File: src/rtl/dac_pkg.sv
// Shared types and helpers for the DAC SPI transmitter.
// Holds the frame state encoding, frame geometry and the frame builder.
package dac_pkg;

    typedef enum logic [1:0] {
        IDLE,
        LOAD,
        SHIFT,
        LATCH
    } state_t;

    localparam int unsigned FRAME_W = 16;
    localparam int unsigned CMD_W   = 4;
    localparam int unsigned PAY_W   = FRAME_W - CMD_W;

    // Sample arrives right-justified; it is left-justified under the command nibble.
    function automatic logic [FRAME_W-1:0] build_frame(
        input logic [CMD_W-1:0] cmd,
        input logic [PAY_W-1:0] sample,
        input int unsigned      sample_w
    );
        logic [PAY_W-1:0] payload;
        payload = sample << (PAY_W - sample_w);
        return {cmd, payload};
    endfunction

endpackage

File: src/rtl/dac_sclk_gen.sv
// SPI clock generator: divides clk by 2*CLK_DIV while enabled and flags
// the cycle on which SCLK is about to rise or fall.
module dac_sclk_gen #(
    parameter int unsigned CLK_DIV = 2
) (
    input  logic clk,
    input  logic rst,
    input  logic en,
    input  logic clr,
    output logic sclk,
    output logic rise,
    output logic fall
);

    localparam int unsigned CW = (CLK_DIV > 1) ? $clog2(CLK_DIV) : 1;

    logic [CW-1:0] cnt;
    logic          wrap;

    assign wrap = en && (cnt == CW'(CLK_DIV - 1));
    assign rise = wrap && !sclk;
    assign fall = wrap && sclk;

    always_ff @(posedge clk) begin
        if (!rst || clr) begin
            cnt  <= '0;
            sclk <= 1'b0;
        end else if (en) begin
            if (wrap) begin
                cnt  <= '0;
                sclk <= !sclk;
            end else begin
                cnt <= cnt + 1'b1;
            end
        end
    end

endmodule

File: src/rtl/dac_spi_tx.sv
// Pops filtered samples at a fixed rate and shifts each one out as a
// 16-bit SPI frame to a serial DAC, followed by an LDAC strobe.
module dac_spi_tx
    import dac_pkg::*;
#(
    parameter int unsigned BUS_WIDTH     = 8,
    parameter int unsigned CLK_DIV       = 2,
    parameter int unsigned SAMPLE_PERIOD = 80,
    parameter logic [3:0]  CMD           = 4'b0011
) (
    input  logic                 clk,
    input  logic                 rst,
    input  logic                 i_enable,
    input  logic                 i_empty,
    input  logic [BUS_WIDTH-1:0] i_rd_data,
    output logic                 o_rd_inc,
    output logic                 o_sclk,
    output logic                 o_cs_n,
    output logic                 o_sdata,
    output logic                 o_ldac_n,
    output logic                 o_busy,
    output logic [BUS_WIDTH-1:0] o_last_sample,
    output logic [7:0]           o_underrun_cnt,
    output logic                 o_late
);

    localparam int unsigned TW = $clog2(SAMPLE_PERIOD);
    localparam int unsigned BW = $clog2(FRAME_W);

    state_t               state;
    logic [TW-1:0]        timer;
    logic [BW-1:0]        bit_cnt;
    logic [FRAME_W-1:0]   shift_reg;
    logic                 tick;
    logic                 sclk_en;
    logic                 sclk_rise;
    logic                 sclk_fall;

    assign tick    = i_enable && (timer == '0);
    assign sclk_en = (state == SHIFT);

    always_ff @(posedge clk) begin
        if (!rst || !i_enable) begin
            timer <= '0;
        end else if (timer == TW'(SAMPLE_PERIOD - 1)) begin
            timer <= '0;
        end else begin
            timer <= timer + 1'b1;
        end
    end

    dac_sclk_gen #(
        .CLK_DIV(CLK_DIV)
    ) u_sclk_gen (
        .clk (clk),
        .rst (rst),
        .en  (sclk_en),
        .clr (!sclk_en),
        .sclk(o_sclk),
        .rise(sclk_rise),
        .fall(sclk_fall)
    );

    always_ff @(posedge clk) begin
        if (!rst) begin
            state          <= IDLE;
            bit_cnt        <= '0;
            shift_reg      <= '0;
            o_rd_inc       <= 1'b0;
            o_cs_n         <= 1'b1;
            o_sdata        <= 1'b0;
            o_ldac_n       <= 1'b1;
            o_busy         <= 1'b0;
            o_last_sample  <= '0;
            o_underrun_cnt <= '0;
            o_late         <= 1'b0;
        end else begin
            o_rd_inc <= 1'b0;
            o_ldac_n <= 1'b1;
            if (tick && state != IDLE) begin
                o_late <= 1'b1;
            end
            case (state)
                // The pop decision is taken on the tick so o_rd_inc is high
                // for exactly the LOAD cycle, while the FWFT head is still valid.
                IDLE: begin
                    if (tick) begin
                        state  <= LOAD;
                        o_busy <= 1'b1;
                        if (!i_empty) begin
                            o_rd_inc      <= 1'b1;
                            shift_reg     <= build_frame(CMD, PAY_W'(i_rd_data), BUS_WIDTH);
                            o_last_sample <= i_rd_data;
                        end else begin
                            shift_reg <= build_frame(CMD, PAY_W'(o_last_sample), BUS_WIDTH);
                            if (o_underrun_cnt != 8'hFF) begin
                                o_underrun_cnt <= o_underrun_cnt + 1'b1;
                            end
                        end
                    end
                end
                LOAD: begin
                    state   <= SHIFT;
                    o_cs_n  <= 1'b0;
                    o_sdata <= shift_reg[FRAME_W-1];
                end
                SHIFT: begin
                    if (sclk_rise) begin
                        o_sdata <= shift_reg[FRAME_W-1];
                    end
                    if (sclk_fall) begin
                        shift_reg <= shift_reg << 1;
                        bit_cnt   <= bit_cnt + 1'b1;
                        o_sdata   <= shift_reg[FRAME_W-2];
                        if (bit_cnt == BW'(FRAME_W - 1)) begin
                            state    <= LATCH;
                            bit_cnt  <= '0;
                            o_cs_n   <= 1'b1;
                            o_sdata  <= 1'b0;
                            o_ldac_n <= 1'b0;
                        end
                    end
                end
                LATCH: begin
                    state  <= IDLE;
                    o_busy <= 1'b0;
                end
                default: begin
                    state  <= IDLE;
                    o_busy <= 1'b0;
                end
            endcase
        end
    end

endmodule

File: config.mk
export PLATFORM = ihp-sg13g2
export DESIGN_NAME = dac_spi_tx
export DESIGN_NICKNAME = d
export VERILOG_FILES = /design/src/rtl/dac_pkg.sv /design/src/rtl/dac_sclk_gen.sv /design/src/rtl/dac_spi_tx.sv
export SDC_FILE = /design/constraint.sdc
export NUM_CORES = 1
export LEC_CHECK = 0
export BUFFER_PORTS_ARGS = -buffer_cell sg13g2_buf_4
export CORE_ASPECT_RATIO = 1.1
export CORE_MARGIN = 20
export CORE_UTILIZATION = 30
export DETAILED_ROUTE_END_ITERATION = 10
export PLACE_DENSITY_LB_ADDON = 0.2
export REMOVE_ABC_BUFFERS = 1
export SLEW_MARGIN = 5
export SYNTH_ARGS = -nofsm -noshare
export SYNTH_HDL_FRONTEND = slang
export SYNTH_HIERARCHICAL = 1
export SYNTH_SLANG_ARGS = --single-unit
File: constraint.sdc
create_clock -name clk -period 1.6 [get_ports clk]
set_input_delay 0.08 -clock clk [delete_from_list [all_inputs] [get_ports clk]]
set_output_delay 0.08 -clock clk [all_outputs]
set_load 0.03 [all_outputs]
== Yosys cells after proc, flatten, opt, wreduce, memory -nomap -nowiden ==
Cells that the tools add are included.

* Output and inout bits: 23
* Input bits: 12
* Register bits after elaboration: 53

* Add/sub/neg operators: 4
* Reductions and logical operators: 29
* Bitwise gates (word level): 1
* Eq/ne operators: 10
* Mux-type cells: 21

{| class="wikitable"
|+ Operators by type and width
! operator !! number
|-
| $mux 16 || 2
|-
| $pmux 16 s2 || 1
|-
| $reduce_and 3->1 || 6
|-
| $mux 12 || 1
|-
| $mux 1 || 9
|-
| $add 8x1->8 const B || 1
|-
| $ne 8x8->1 const B || 1
|-
| $pmux 2 s4 || 1
|-
| $reduce_and 2->1 || 4
|-
| $reduce_bool 2->1 || 4
|-
| $add 7x1->7 const B || 1
|-
| $eq 7x7->1 const B || 1
|-
| $logic_not 7->1 || 1
|-
| $mux 2 || 3
|-
| $pmux 1 s2 || 3
|-
| $logic_and 1x1->1 || 5
|-
| $add 4x1->4 const B || 1
|-
| $eq 2x2->1 const B || 2
|-
| $eq 4x4->1 const B || 1
|-
| $logic_not 1->1 || 4
|-
| $mux 4 || 1
|-
| $ne 2x1->1 const B || 2
|-
| $reduce_and 4->1 || 1
|-
| $ne 3x1->1 const B || 1
|-
| other kinds (7) || 8
|}

== Logic depth before layout (Yosys ltp) ==
Gate-level depths: netlist of the first run.

* Word-level depth: 6
* Mapped depth: 10
* Mapped depth without buffers: 8

== Hierarchy ==
Netlist of the first run, hierarchy kept.

{| class="wikitable"
|+ By module, submodules not included
! module !! area an instance (um^2) !! cells an instance !! instances !! sequential area each (um^2)
|-
| dac_spi_tx || 4447.0 || 258 || 1 || 2302.5
|-
| dac_sclk_gen || 188.7 || 11 || 1 || 98.0
|}

== Least setup slack after synthesis of the first run ==
Ideal clock, no wire load.

* Path type: reg2reg
* Start: register state[1]
* End: register shift_reg[5]
* Arrival: 1.272 ns
* Setup time: 0.127 ns
* Setup slack: 0.200 ns
* Stages on the path, launching flop included: 11
* Path buffers: 4
* Path through: dfrbpq_1 > buf_2 > nand2b_1 > inv_1 > and3_1 > buf_1 > nand3b_1 > buf_1 > and2_1 > buf_2 > o21ai_1

* Cells in the longest elaborated chain, start to end: 5
* Elaborated cells between the ends (all ways): 9
* Those cells by class: eq/ne (3); mux (1); reduce/logical (5)

{| class="wikitable"
|+ RTL lines
! element !! RTL line !! source
|-
| start: declaration || dac_spi_tx.sv:30 || <nowiki>state_t state;</nowiki>
|-
| start signal: assignment || dac_spi_tx.sv:66 || <nowiki>state <= IDLE;</nowiki>
|-
| start signal: assignment || dac_spi_tx.sv:88 || <nowiki>state <= LOAD;</nowiki>
|-
| start signal: assignment || dac_spi_tx.sv:103 || <nowiki>state <= SHIFT;</nowiki>
|-
| $eq 2x2->1 || dac_spi_tx.sv:40 || <nowiki>assign sclk_en = (state == SHIFT);</nowiki>
|-
| via sclk_en || dac_spi_tx.sv:35 || <nowiki>logic sclk_en;</nowiki>
|-
| $logic_and 1x1->1 || dac_sclk_gen.sv:20 || <nowiki>assign wrap = en && (cnt == CW'(CLK_DIV - 1));</nowiki>
|-
| $logic_and 1x1->1 || dac_sclk_gen.sv:22 || <nowiki>assign fall = wrap && sclk;</nowiki>
|-
| via sclk_fall || dac_spi_tx.sv:37 || <nowiki>logic sclk_fall;</nowiki>
|-
| $ne 2x1->1 (no source line) || n/a ||
|-
| $reduce_and 3->1 (no source line) || n/a ||
|-
| end signal: assignment || dac_spi_tx.sv:92 || <nowiki>shift_reg <= build_frame(CMD, PAY_W'(i_rd_data), BUS_WIDTH);</nowiki>
|-
| end signal: assignment || dac_spi_tx.sv:95 || <nowiki>shift_reg <= build_frame(CMD, PAY_W'(o_last_sample), BUS_WIDTH);</nowiki>
|-
| end signal: assignment || dac_spi_tx.sv:112 || <nowiki>shift_reg <= shift_reg << 1;</nowiki>
|-
| end: declaration || dac_spi_tx.sv:33 || <nowiki>logic [FRAME_W-1:0] shift_reg;</nowiki>
|}

The timed path passes the listed nets, and every way through them passes these cells.
A chain may end at the register's enable or synchronous reset.

== Worst setup path in the final report of the first run ==
* Start: register timer[0]
* End: register o_last_sample[3]

* Cells in the longest elaborated chain, start to end: 3

{| class="wikitable"
|+ RTL lines
! element !! RTL line !! source
|-
| start: declaration || dac_spi_tx.sv:31 || <nowiki>logic [TW-1:0] timer;</nowiki>
|-
| start signal: assignment || dac_spi_tx.sv:48 || <nowiki>timer <= timer + 1'b1;</nowiki>
|-
| $logic_not 7->1 || dac_spi_tx.sv:39 || <nowiki>assign tick = i_enable && (timer == '0);</nowiki>
|-
| $logic_and 1x1->1 || dac_spi_tx.sv:39 ||
|-
| $reduce_and 3->1 (no source line) || n/a ||
|-
| end signal: assignment || dac_spi_tx.sv:93 || <nowiki>o_last_sample <= i_rd_data;</nowiki>
|-
| end: declaration || dac_spi_tx.sv:22 || <nowiki>output logic [BUS_WIDTH-1:0] o_last_sample,</nowiki>
|}

Every way passes these cells.

==> results.md, run 1 <==
- Internal Pwr Total: 2.021 mW
- Storage element area: 2400 sq um
- Post-DR vias/cell: roughly 5.6
- Worst-path cell chain: nor4_2 > nand4_1 > buf_4 > buf_1 > o21ai_1 > a21oi_1
- ANT cells: 0
- End-of-flow core utilization: 38.62%
- First-pass GRT wire length: 13.44 mm
- Critical path launch point type: register
- Yosys cell types: 30
- Max VDD drop: between 2000 and 2500 uV
- Max reg flops: 12
- DRT iter0 DRCs: 102
- Final WS setup: roughly 280 ps
- Drt drc: 0
- Critical Path RT: 1720 ps
- Type of element capturing the critical path: register
- Power Dens Cells: 432.6 nW/um^2
- Leakage: 582.5 nW
- Critical Setup Path Class: reg2reg
- Clk_skew: 5.422 ps
- Share of cells above drive strength 1: 13.75%
- Clock Path Buffers: 2
- Final WL: just over 8 mm
- Post-synthesis average cell area: around 17 sq um
- Fin crit share: 82.52%
- Tot Pwr: roughly 2.5 mW
- Hold Buf Count CTS: 0
- Worst-path clk slew: 50 ps
- Non-Filler Instances: 371
- Clock share of power: around 21%
- Core area: 14730 sq um
- Fin area: 5688 sq um
- Register bit total from synthesis: 49
- Clk sink count: between 40 and 50
- Status: completed
- Root Driver: buf_4
- Routed vias: 2060
- Chip height: between 150 and 200 microns
- Initial antenna violation count: 0
- Wl on Metal2: 4.680 mm
- Hold Crit Class: in2reg
- Dpl cell area: 5503 sq um
- CP max stage cell: dfrbpq_1
- # rows: 33
- Metal4 wire len: 107 microns
- GRT Total Usage: 4.408%
- Slew Limit Fails: 0
- Routed Antenna Nets: 0
- # Taps: 0
- Post-CTS Resized: 0
- Switch Pwr: 0.4391 mW
- Mapped cell area: 4636 sq um
- GPL Wtd Cong: approximately 0.49
- Setup repair bufs after CTS: 0
- Latest clock arrival within the worst-skew pair: 240 ps
- Detailed-router iteration count before antenna repair: 4
- Min Hold Slack: 19.38 ps
- Fmax: 0.7574 GHz
- Total CTS buffers: 9
- Chip width: 158.5 microns
- Setup TNS: 0 ps
- Max-fanout violation count: 0
- Port Buffer Count: 34
- # placed instances: ~350
- CTS tree: built
- Fin nets: 378
- Layout fillers: 962
- H-tree depth: 3
- Largest net degree at the start of global routing: 9
- Setup WS pre-CTS: between 200 and 300 ps
- Largest stage delay, worst path: 230 ps
- WL Metal3: 3.465 mm
- Slew @ Worst Pin: 296.6 ps
- Area of the multi-input gates: 2038 sq um
- Max Cap Viol: 0
- Final min period: around 1300 ps
- DIE AREA: approximately 27000 sq um
- DP Wirelength: about 6.4 mm
- Post-synthesis cell count: between 200 and 300
- Vias in the first global route: 2135
- CP Max Fanout: 8
- Final hold violation count: 0
- Unrepaired setup endpoints after global routing: false
- Total gr overflow: 0
- Endpoints failing setup: 0
- Initial Utilization: 31.47%
- Switch share: about 18%
- Ys Warns: 4
- Gate power share: 9.4%
- Wire per inst: 22.25 microns
- Max_slew headroom: 88.17%
- Reg power frac: 70.0%
- Seq/Total Area, Yosys: approximately half
- Critical path arrival: 1440 ps
- Ports: 35
- Most frequent cells in the layout: 49 x dfrbpq_1, 49 x tiehi, 44 x buf_4, 26 x nor2_1, 25 x o21ai_1
- Area Overhead vs Synth: 22.70%
cells in the mapped netlist, drive strengths merged:
cell type	instances	area share [%]
inv	8	0.94
or3	1	0.27
a21o	1	0.27
xor2	7	2.2
buf	18	3.0
nand2	17	2.7
dfrbpq	49	52
a22oi	2	0.47
nor4	4	1.2
xnor2	3	0.94
o21ai	25	4.9
nand4	17	4.0
nand3b	9	2.5
nor2	26	4.1
nand3	11	2.2
tiehi	2	0.31
and4	4	1.3
nor2b	2	0.47
a21oi	21	4.1
mux2	19	7.4
or2	2	0.39
and2	5	0.98
nor3	7	1.5
and3	5	1.4
nand2b	4	0.78
power by group through the flow:
stage          Combinational [mW]  Clock [mW]  Sequential, mW
2_1_floorplan               0.111           0            1.76
3_3_place_gp                0.229           0            1.75
3_5_place_dp                0.230           0            1.75
4_1_cts                     0.231       0.536            1.72
5_1_grt                     0.256       0.584            1.72
6_report                    0.230       0.508            1.72
worst max-delay path: cells and delay by family, from the launching register on:
kind / cells / cell delay (ps)
AND/OR/NAND/NOR: 2 / 450
buffers and inverters: 2 / 300
AO/OA/AOI/OAI: 2 / 200
flip-flops: 1 / 230
layer usage:
| layer | vias to the layer above | global-route usage [%] | part of all wire (%) |
|---|---|---|---|
| Metal5 | - | 0 | 0 |
| Metal3 | 22 | 6.280 | 42 |
| Metal2 | 902 | 12.16 | 57 |
| Metal1 | 1136 | - | - |
| Metal4 | 0 | 0 | 1.3 |
final timing paths:
path	startpoint	to	slack, ps	depth (start not counted)
setup / recovery	timer[0]	o_last_sample[3]	280	6
hold / removal	i_rd_data[1]	o_last_sample[1]	20	3
setup reg to reg	timer[0]	o_last_sample[3]	280	6
hold reg to reg	shift_reg[4]	shift_reg[4]	300	2
kinds of logic after synthesis:
logic type      Yosys count  share of synthesized area [%]
xor+xnor                 10                          3.131
simple gates            114                          23.64
other cells               2                         0.3131
compound gates           49                          9.744
buf+inv                  26                          3.953
flops                    49                          51.78
mux                      19                          7.437
layout make-up:
class,count,share of cell area [%]
clock inverters,7,0.6699
tie cells,49,6.252
repair buffers,57,11.99
multi-input cells,192,35.82
inverters,8,0.7656
clock buffers,9,2.297
flip-flops and latches,49,42.20
(Power assumes the default switching activity.)
==> inputs of run 2 (changes only) <==
ABC_AREA = 1   (was default)
clock period = 1.2 ns   (was 1.6 ns; I/O delays follow)
==> run 2 against run 1 <==
  * Power grew 53%
  * Combinational power grew to 2.7 times the previous value
  * Synthesized area shrank 4.9%
  * Highest routed layer unchanged
  * Sequential share of layout area up 1.1 points
  * Clock power up 30%
  * Design area shrank 2.4%
  * Critical path depth is 3 higher
  * Wire length down 6.5%
  * Non-clock buffer count grew 10
  * Final cell count increased by 7.3%
  * First-iteration DRC count down 30%
  * Sequential power increased by 44%
==> results.md, run 2 <==
- Status: completed
- Metal4 wire len: 37 microns (-65%)
- GPL Wtd Cong: 0.5349 (+10%)
- Hold Crit Class: in2reg
- Unrepaired setup endpoints after global routing: true
- Vias in the first global route: 2103 (-1.5%)
- Power Dens Cells: 676.2 nW/um^2 (+56%)
- DP Wirelength: 6.269 mm (-2.2%)
- Critical Setup Path Class: reg2reg
- Wire per inst: 19.39 microns (-13%)
- Chip width: 155.6 microns (-1.9%)
- DIE AREA: 26010 sq um (-3.7%)
- Critical Path RT: 1310 ps (-410 ps)
- Storage element area: 2402 sq um (about the same)
- Hold Buf Count CTS: 0 (unchanged)
- Initial antenna violation count: 0 (unchanged)
- DRT iter0 DRCs: 71 (-30%)
- Worst-path clk slew: 50 ps (about the same)
- Mapped cell area: 4409 sq um (-4.9%)
- Register bit total from synthesis: 49 (unchanged)
- Area of the multi-input gates: 1711 sq um (-16%)
- Initial Utilization: 31.64% (+0.17 points)
- Final hold violation count: 0 (unchanged)
- Area share of the largest cell type after synthesis: 54.44% (+2.7 points)
- CTS tree: built
- Tot Pwr: 3.756 mW (+53%)
- ANT cells: 0 (unchanged)
- Type of element capturing the critical path: register
- Layout fillers: 918 (-4.6%)
- Post-synthesis cell count: 279 (+3.7%)
- Most frequent cells in the layout: 49 x tiehi, 48 x dfrbpq_1, 43 x buf_4, 37 x inv_1, 37 x a21oi_1
- Max VDD drop: 17050 uV (+650%)
- Detailed-router iteration count before antenna repair: 4 (unchanged)
- # Taps: 0 (unchanged)
- Max-fanout violation count: 0 (unchanged)
- Critical path arrival: 1200 ps (-240 ps)
- H-tree depth: 3 (unchanged)
- Dominant synthesized flop cell: dfrbpq_1
- Fin nets: 405 (+7.1%)
- GRT Total Usage: 4.215% (-0.19 points)
- Clk_skew: 4.302 ps (-1.120 ps)
- Total gr overflow: 0 (unchanged)
- Dpl cell area: 5313 sq um (-3.5%)
- Area Overhead vs Synth: 25.97%
- Clock Path Buffers: 2 (unchanged)
- Port Buffer Count: 34 (unchanged)
- End-of-flow core utilization: 39.86% (+1.2 points)
- First-pass GRT wire length: 12.49 mm (-7.0%)
- Final WL: 7.716 mm (-6.5%)
- Ports: 35 (unchanged)
- Share of cells above drive strength 1: 18.09% (+4.3 points)
- Commonest non-fill, non-tap cell in the layout: tiehi
- Fin area: 5554 sq um (-2.4%)
- Leakage: 539.9 nW (-7.3%)
- Largest net degree at the start of global routing: 9 (unchanged)
- Max Cap Viol: 0 (unchanged)
- Final WS setup: 116.7 ps (-163.0 ps)
- Slew Limit Fails: 0 (unchanged)
- Post-synthesis average cell area: 15.80 sq um (-8.3%)
- WL Metal3: 3.729 mm (+7.6%)
- Critical path launch point type: register
- Yosys cell types: 23 (-23%)
- Most frequent cells after synthesis: 49 x dfrbpq_1, 37 x a21oi_1, 31 x inv_1
- Chip height: 167.1 microns (-1.9%)
- Max reg flops: 12 (unchanged)
- # rows: 32 (-3.0%)
- Latest clock arrival within the worst-skew pair: 230 ps (about the same)
- Endpoints failing setup: 0 (unchanged)
- Setup WS pre-CTS: 52.08 ps (-229.6 ps)
- Fmax: 0.9231 GHz (+22%)
- Clk sink count: 49 (unchanged)
- Post-DR vias/cell: 5.003 (-9.9%)
- Wl on Metal2: 3.948 mm (-16%)
- Most frequent cell after synthesis: dfrbpq_1
- Final min period: 1083 ps (-237.0 ps)
- Drt drc: 0 (unchanged)
- Largest area contributor in the netlist: dfrbpq_1
- Slew @ Worst Pin: 213.4 ps (-83.17 ps)
- Routed Antenna Nets: 0 (unchanged)
- Max_slew headroom: 91.49% (+3.3 points)
- Fin crit share: 90.28% (+7.8 points)
- Core area: 13930 sq um (-5.4%)
- CP Max Fanout: 6 (-2)
- Total CTS buffers: 9 (unchanged)
- Routed vias: 1991 (-3.3%)
- Seq/Total Area, Yosys: 54.44% (+2.7 points)
- Top cells by area, synth: dfrbpq_1 54%, a21oi_1 7.6%, o21ai_1 5.8%
- Root Driver: buf_4
- Ys Warns: 4 (unchanged)
-- run 2: metrics by stage --
| step | setup TNS [ps] | hold slack (ps) | std cells |
|---|---|---|---|
| final | 0 | 12.32 | 398 |
| after global routing | -12.99 | 1.829 | 398 |
| after CTS | 0 | 2.517 | 391 |
| after detailed placement | 0 | 253.5 | 375 |
| after global placement | 0 | 256.9 | 375 |
| after floorplan | -2653 | 129.0 | 315 |
-- run 2: final timing paths --
kind | slack (ps) | cells after the start | endpoint | startpoint
setup / recovery | 120 | 9 | o_underrun_cnt[2] | timer[0]
hold / removal | 10 | 3 | o_sdata | rst
setup reg to reg | 120 | 9 | o_underrun_cnt[2] | timer[0]
hold reg to reg | 280 | 1 | timer[0] | timer[0]
-- run 2: timing repair --
action / CTS / global route
endpoints found under the setup margin: 0 / 21
setup buffers: 0 / 7
gates resized for setup: 0 / 9
-- run 2: cells by family after synthesis --
family / synth area share (%)
XOR/XNOR: 1.646
flip-flops: 54.44
AND/OR/NAND/NOR: 20.99
other: 0.3292
AO/OA/AOI/OAI: 15.93
buffers and inverters: 6.667
-- run 2: power breakdown --
| group | switching (mW) | internal, mW |
|---|---|---|
| combinational | 0.380 | 0.239 |
| sequential | 0.0632 | 2.41 |
| clock | 0.366 | 0.294 |
-- run 2: critical path: stages (launching register included) --
cell	delay, ps
dfrbpq_2	200
nor2_2	80
nand2_2	70
nor2_2	90
nand2_2	110
nor2b_2	120
buf_1	100
nand2_1	90
nand2_1	50
a21oi_1	60
-- run 2: layout make-up --
cell class	instances	area share, %
Sequential cell	49	43.25
Timing Repair Buffer	67	13.43
Multi-Input combinational cell	186	30.81
Clock buffer	9	2.352
Tie cell	49	6.403
Clock inverter	7	0.6861
Inverter	31	3.071
-- run 2: routing by layer --
metal / share of wire (%) / up-vias / GRT usage (%)
Metal5: 0 / - / 0
Metal2: 51 / 831 / 9.680
Metal3: 48 / 12 / 7.398
Metal4: 0.48 / 0 / 0
Metal1: - / 1148 / -
==> inputs of run 3 (changes only) <==
RECOVER_POWER = 100   (was default)
==> run 3 against run 2 <==
  * Via count up 0.10%
  * Fmax about the same
  * Critical path depth unchanged
  * Wire length up 0.60%
  * First-iteration DRC count down 9.9%
  * Sequential cell count unchanged
  * Final cell count unchanged
  * Register-to-register slack about the same
==> results.md, run 3 (synthesized netlist as in run 2, its figures left out) <==
- CTS tree: built
- Critical path arrival: 1200 ps (about the same)
- Worst-path clk slew: 50 ps (about the same)
- Min Hold Slack: 11.20 ps (-1.116 ps)
- Critical Path RT: 1310 ps (about the same)
- # placed instances: 375 (unchanged)
- Reg-to-reg slack, setup: 120 ps (about the same)
- Type of element capturing the critical path: register
- Final WL: 7.762 mm (+0.60%)
- DRT iter0 DRCs: 64 (-9.9%)
- Slew Limit Fails: 0 (unchanged)
- Tot Pwr: 3.710 mW (-1.2%)
- Drt drc: 0 (unchanged)
- Largest stage delay, worst path: 200 ps (about the same)
- Chip width: 155.6 microns (unchanged)
- Clk_skew: 4.293 ps (-0.009200 ps)
- Hold Crit Class: in2reg
- Setup WS pre-CTS: 52.08 ps (unchanged)
- Total gr overflow: 0 (unchanged)
- Critical R2R Capture: o_underrun_cnt[2]
- Routed Antenna Nets: 0 (unchanged)
- Critical Setup Path Class: reg2reg
- Wire per inst: 19.50 microns (+0.60%)
- Max VDD drop: 9500 uV (-44%)
- Port Buffer Count: 34 (unchanged)
- Clock Path Buffers: 2 (unchanged)
- Critical path launch point type: register
- Routed vias: 1993 (+0.10%)
- Clk sink count: 49 (unchanged)
- Detailed-router iteration count before antenna repair: 4 (unchanged)
- Max reg flops: 12 (unchanged)
- Wl on Metal2: 3.973 mm (+0.63%)
- Share of cells above drive strength 1: 12.06% (-6.0 points)
- DP Wirelength: 6.269 mm (unchanged)
- Hold wc startpoint: rst
- Vias in the first global route: 2103 (unchanged)
- Dpl cell area: 5313 sq um (unchanged)
- Fin nets: 405 (unchanged)
- # rows: 32 (unchanged)
- GRT Total Usage: 4.215% (unchanged)
- Chip height: 167.1 microns (unchanged)
- Post-DR vias/cell: 5.008 (+0.10%)
- Max Used Layer: Metal4
- Area Overhead vs Synth: 22.10%
- CP max stage cell: dfrbpq_2
- Most frequent cells in the layout: 49 x tiehi, 49 x buf_1, 48 x dfrbpq_1, 37 x inv_1, 37 x a21oi_1
- Unrepaired setup endpoints after global routing: true
- End-of-flow core utilization: 38.63% (-1.2 points)
- Max_slew headroom: 91.49% (about the same)
- Ports: 35 (unchanged)
- Hold Buf Count CTS: 0 (unchanged)
- First-pass GRT wire length: 12.49 mm (unchanged)
- Power Dens Cells: 689.2 nW/um^2 (+1.9%)
- Worst Hold Path EP: o_sdata
- Worst reg2reg path depth: 9 (unchanged)
- Endpoints failing setup: 0 (unchanged)
- Non-Filler Instances: 398 (unchanged)
- Leakage: 543.8 nW (+0.72%)
- Fin crit share: 90.27% (about the same)
- Initial Utilization: 31.64% (unchanged)
- CP Max Fanout: 6 (unchanged)
- Latest clock arrival within the worst-skew pair: 230 ps (about the same)
- Largest net degree at the start of global routing: 9 (unchanged)
- Worst-path cell chain: nor2_2 > nand2_2 > nor2_2 > nand2_2 > nor2b_2 > buf_1 > nand2_1 > nand2_1 > a21oi_1
- ANT cells: 0 (unchanged)
- DIE AREA: 26010 sq um (unchanged)
- Final hold violation count: 0 (unchanged)
- Final min period: 1083 ps (-0.05700 ps)
- Slew @ Worst Pin: 213.4 ps (-0.01121 ps)
- Total CTS buffers: 9 (unchanged)
- Hold Path Stages: 3 (unchanged)
- GPL Wtd Cong: 0.5349 (unchanged)
- Worst reg2reg startpoint: timer[0]
- Max-fanout violation count: 0 (unchanged)
- H-tree depth: 3 (unchanged)
- Root Driver: buf_4
- Status: completed
- Metal4 wire len: 29 microns (-22%)
- Fmax: 0.9231 GHz (about the same)
- CP Launch Point: timer[0]
- Core area: 13930 sq um (unchanged)
- # Taps: 0 (unchanged)
- Final WS setup: 116.7 ps (+0.05700 ps)
- Fin area: 5383 sq um (-3.1%)
- Max Cap Viol: 0 (unchanged)
- Initial antenna violation count: 0 (unchanged)
- WL Metal3: 3.760 mm (+0.83%)
- Setup TNS: 0 ps (unchanged)
## run 3: layout make-up
class                   instances  area, sq um
fillers                       936         8551
flip-flops and latches         49         2402
multi-input cells             186         1707
repair buffers                 67        578.8
tie cells                      49        355.6
inverters                      31        170.6
clock buffers                   9        130.6
clock inverters                 7        38.10
## run 3: per-layer routing
| layer | vias to the layer above | GRT usage (%) |
|---|---|---|
| Metal4 | 0 | 0 |
| Metal3 | 10 | 7.398 |
| Metal5 | - | 0 |
| Metal2 | 836 | 9.680 |
| Metal1 | 1147 | - |
## run 3: repair_timing
action                                  4_1_cts  5_1_grt
endpoints found under the setup margin        0       21
setup buffers                                 0        7
gates resized for setup                       0        9
## run 3: worst max path at each step
stage                             end  slack (ps)  cells after the start
finish              o_underrun_cnt[2]         120                      9
global route        o_underrun_cnt[4]          -6                      9
CTS                     shift_reg[12]          30                      8
detailed placement       shift_reg[8]          50                      8
global placement        shift_reg[12]          70                      9
floorplan               shift_reg[12]        -230                      9
## run 3: worst max-delay path: cells and delay by family (launching register included)
family	cells	cell delay, ps
DFF	1	200
and+or+nand+nor	7	610
buffers and inverters	1	100
AOI/OAI and AO/OA	1	60
## run 3: where the power goes
part	switching (mW)	internal (mW)
sequential	0.0601	2.41
clock	0.368	0.294
combinational	0.379	0.198
total	0.806	2.90
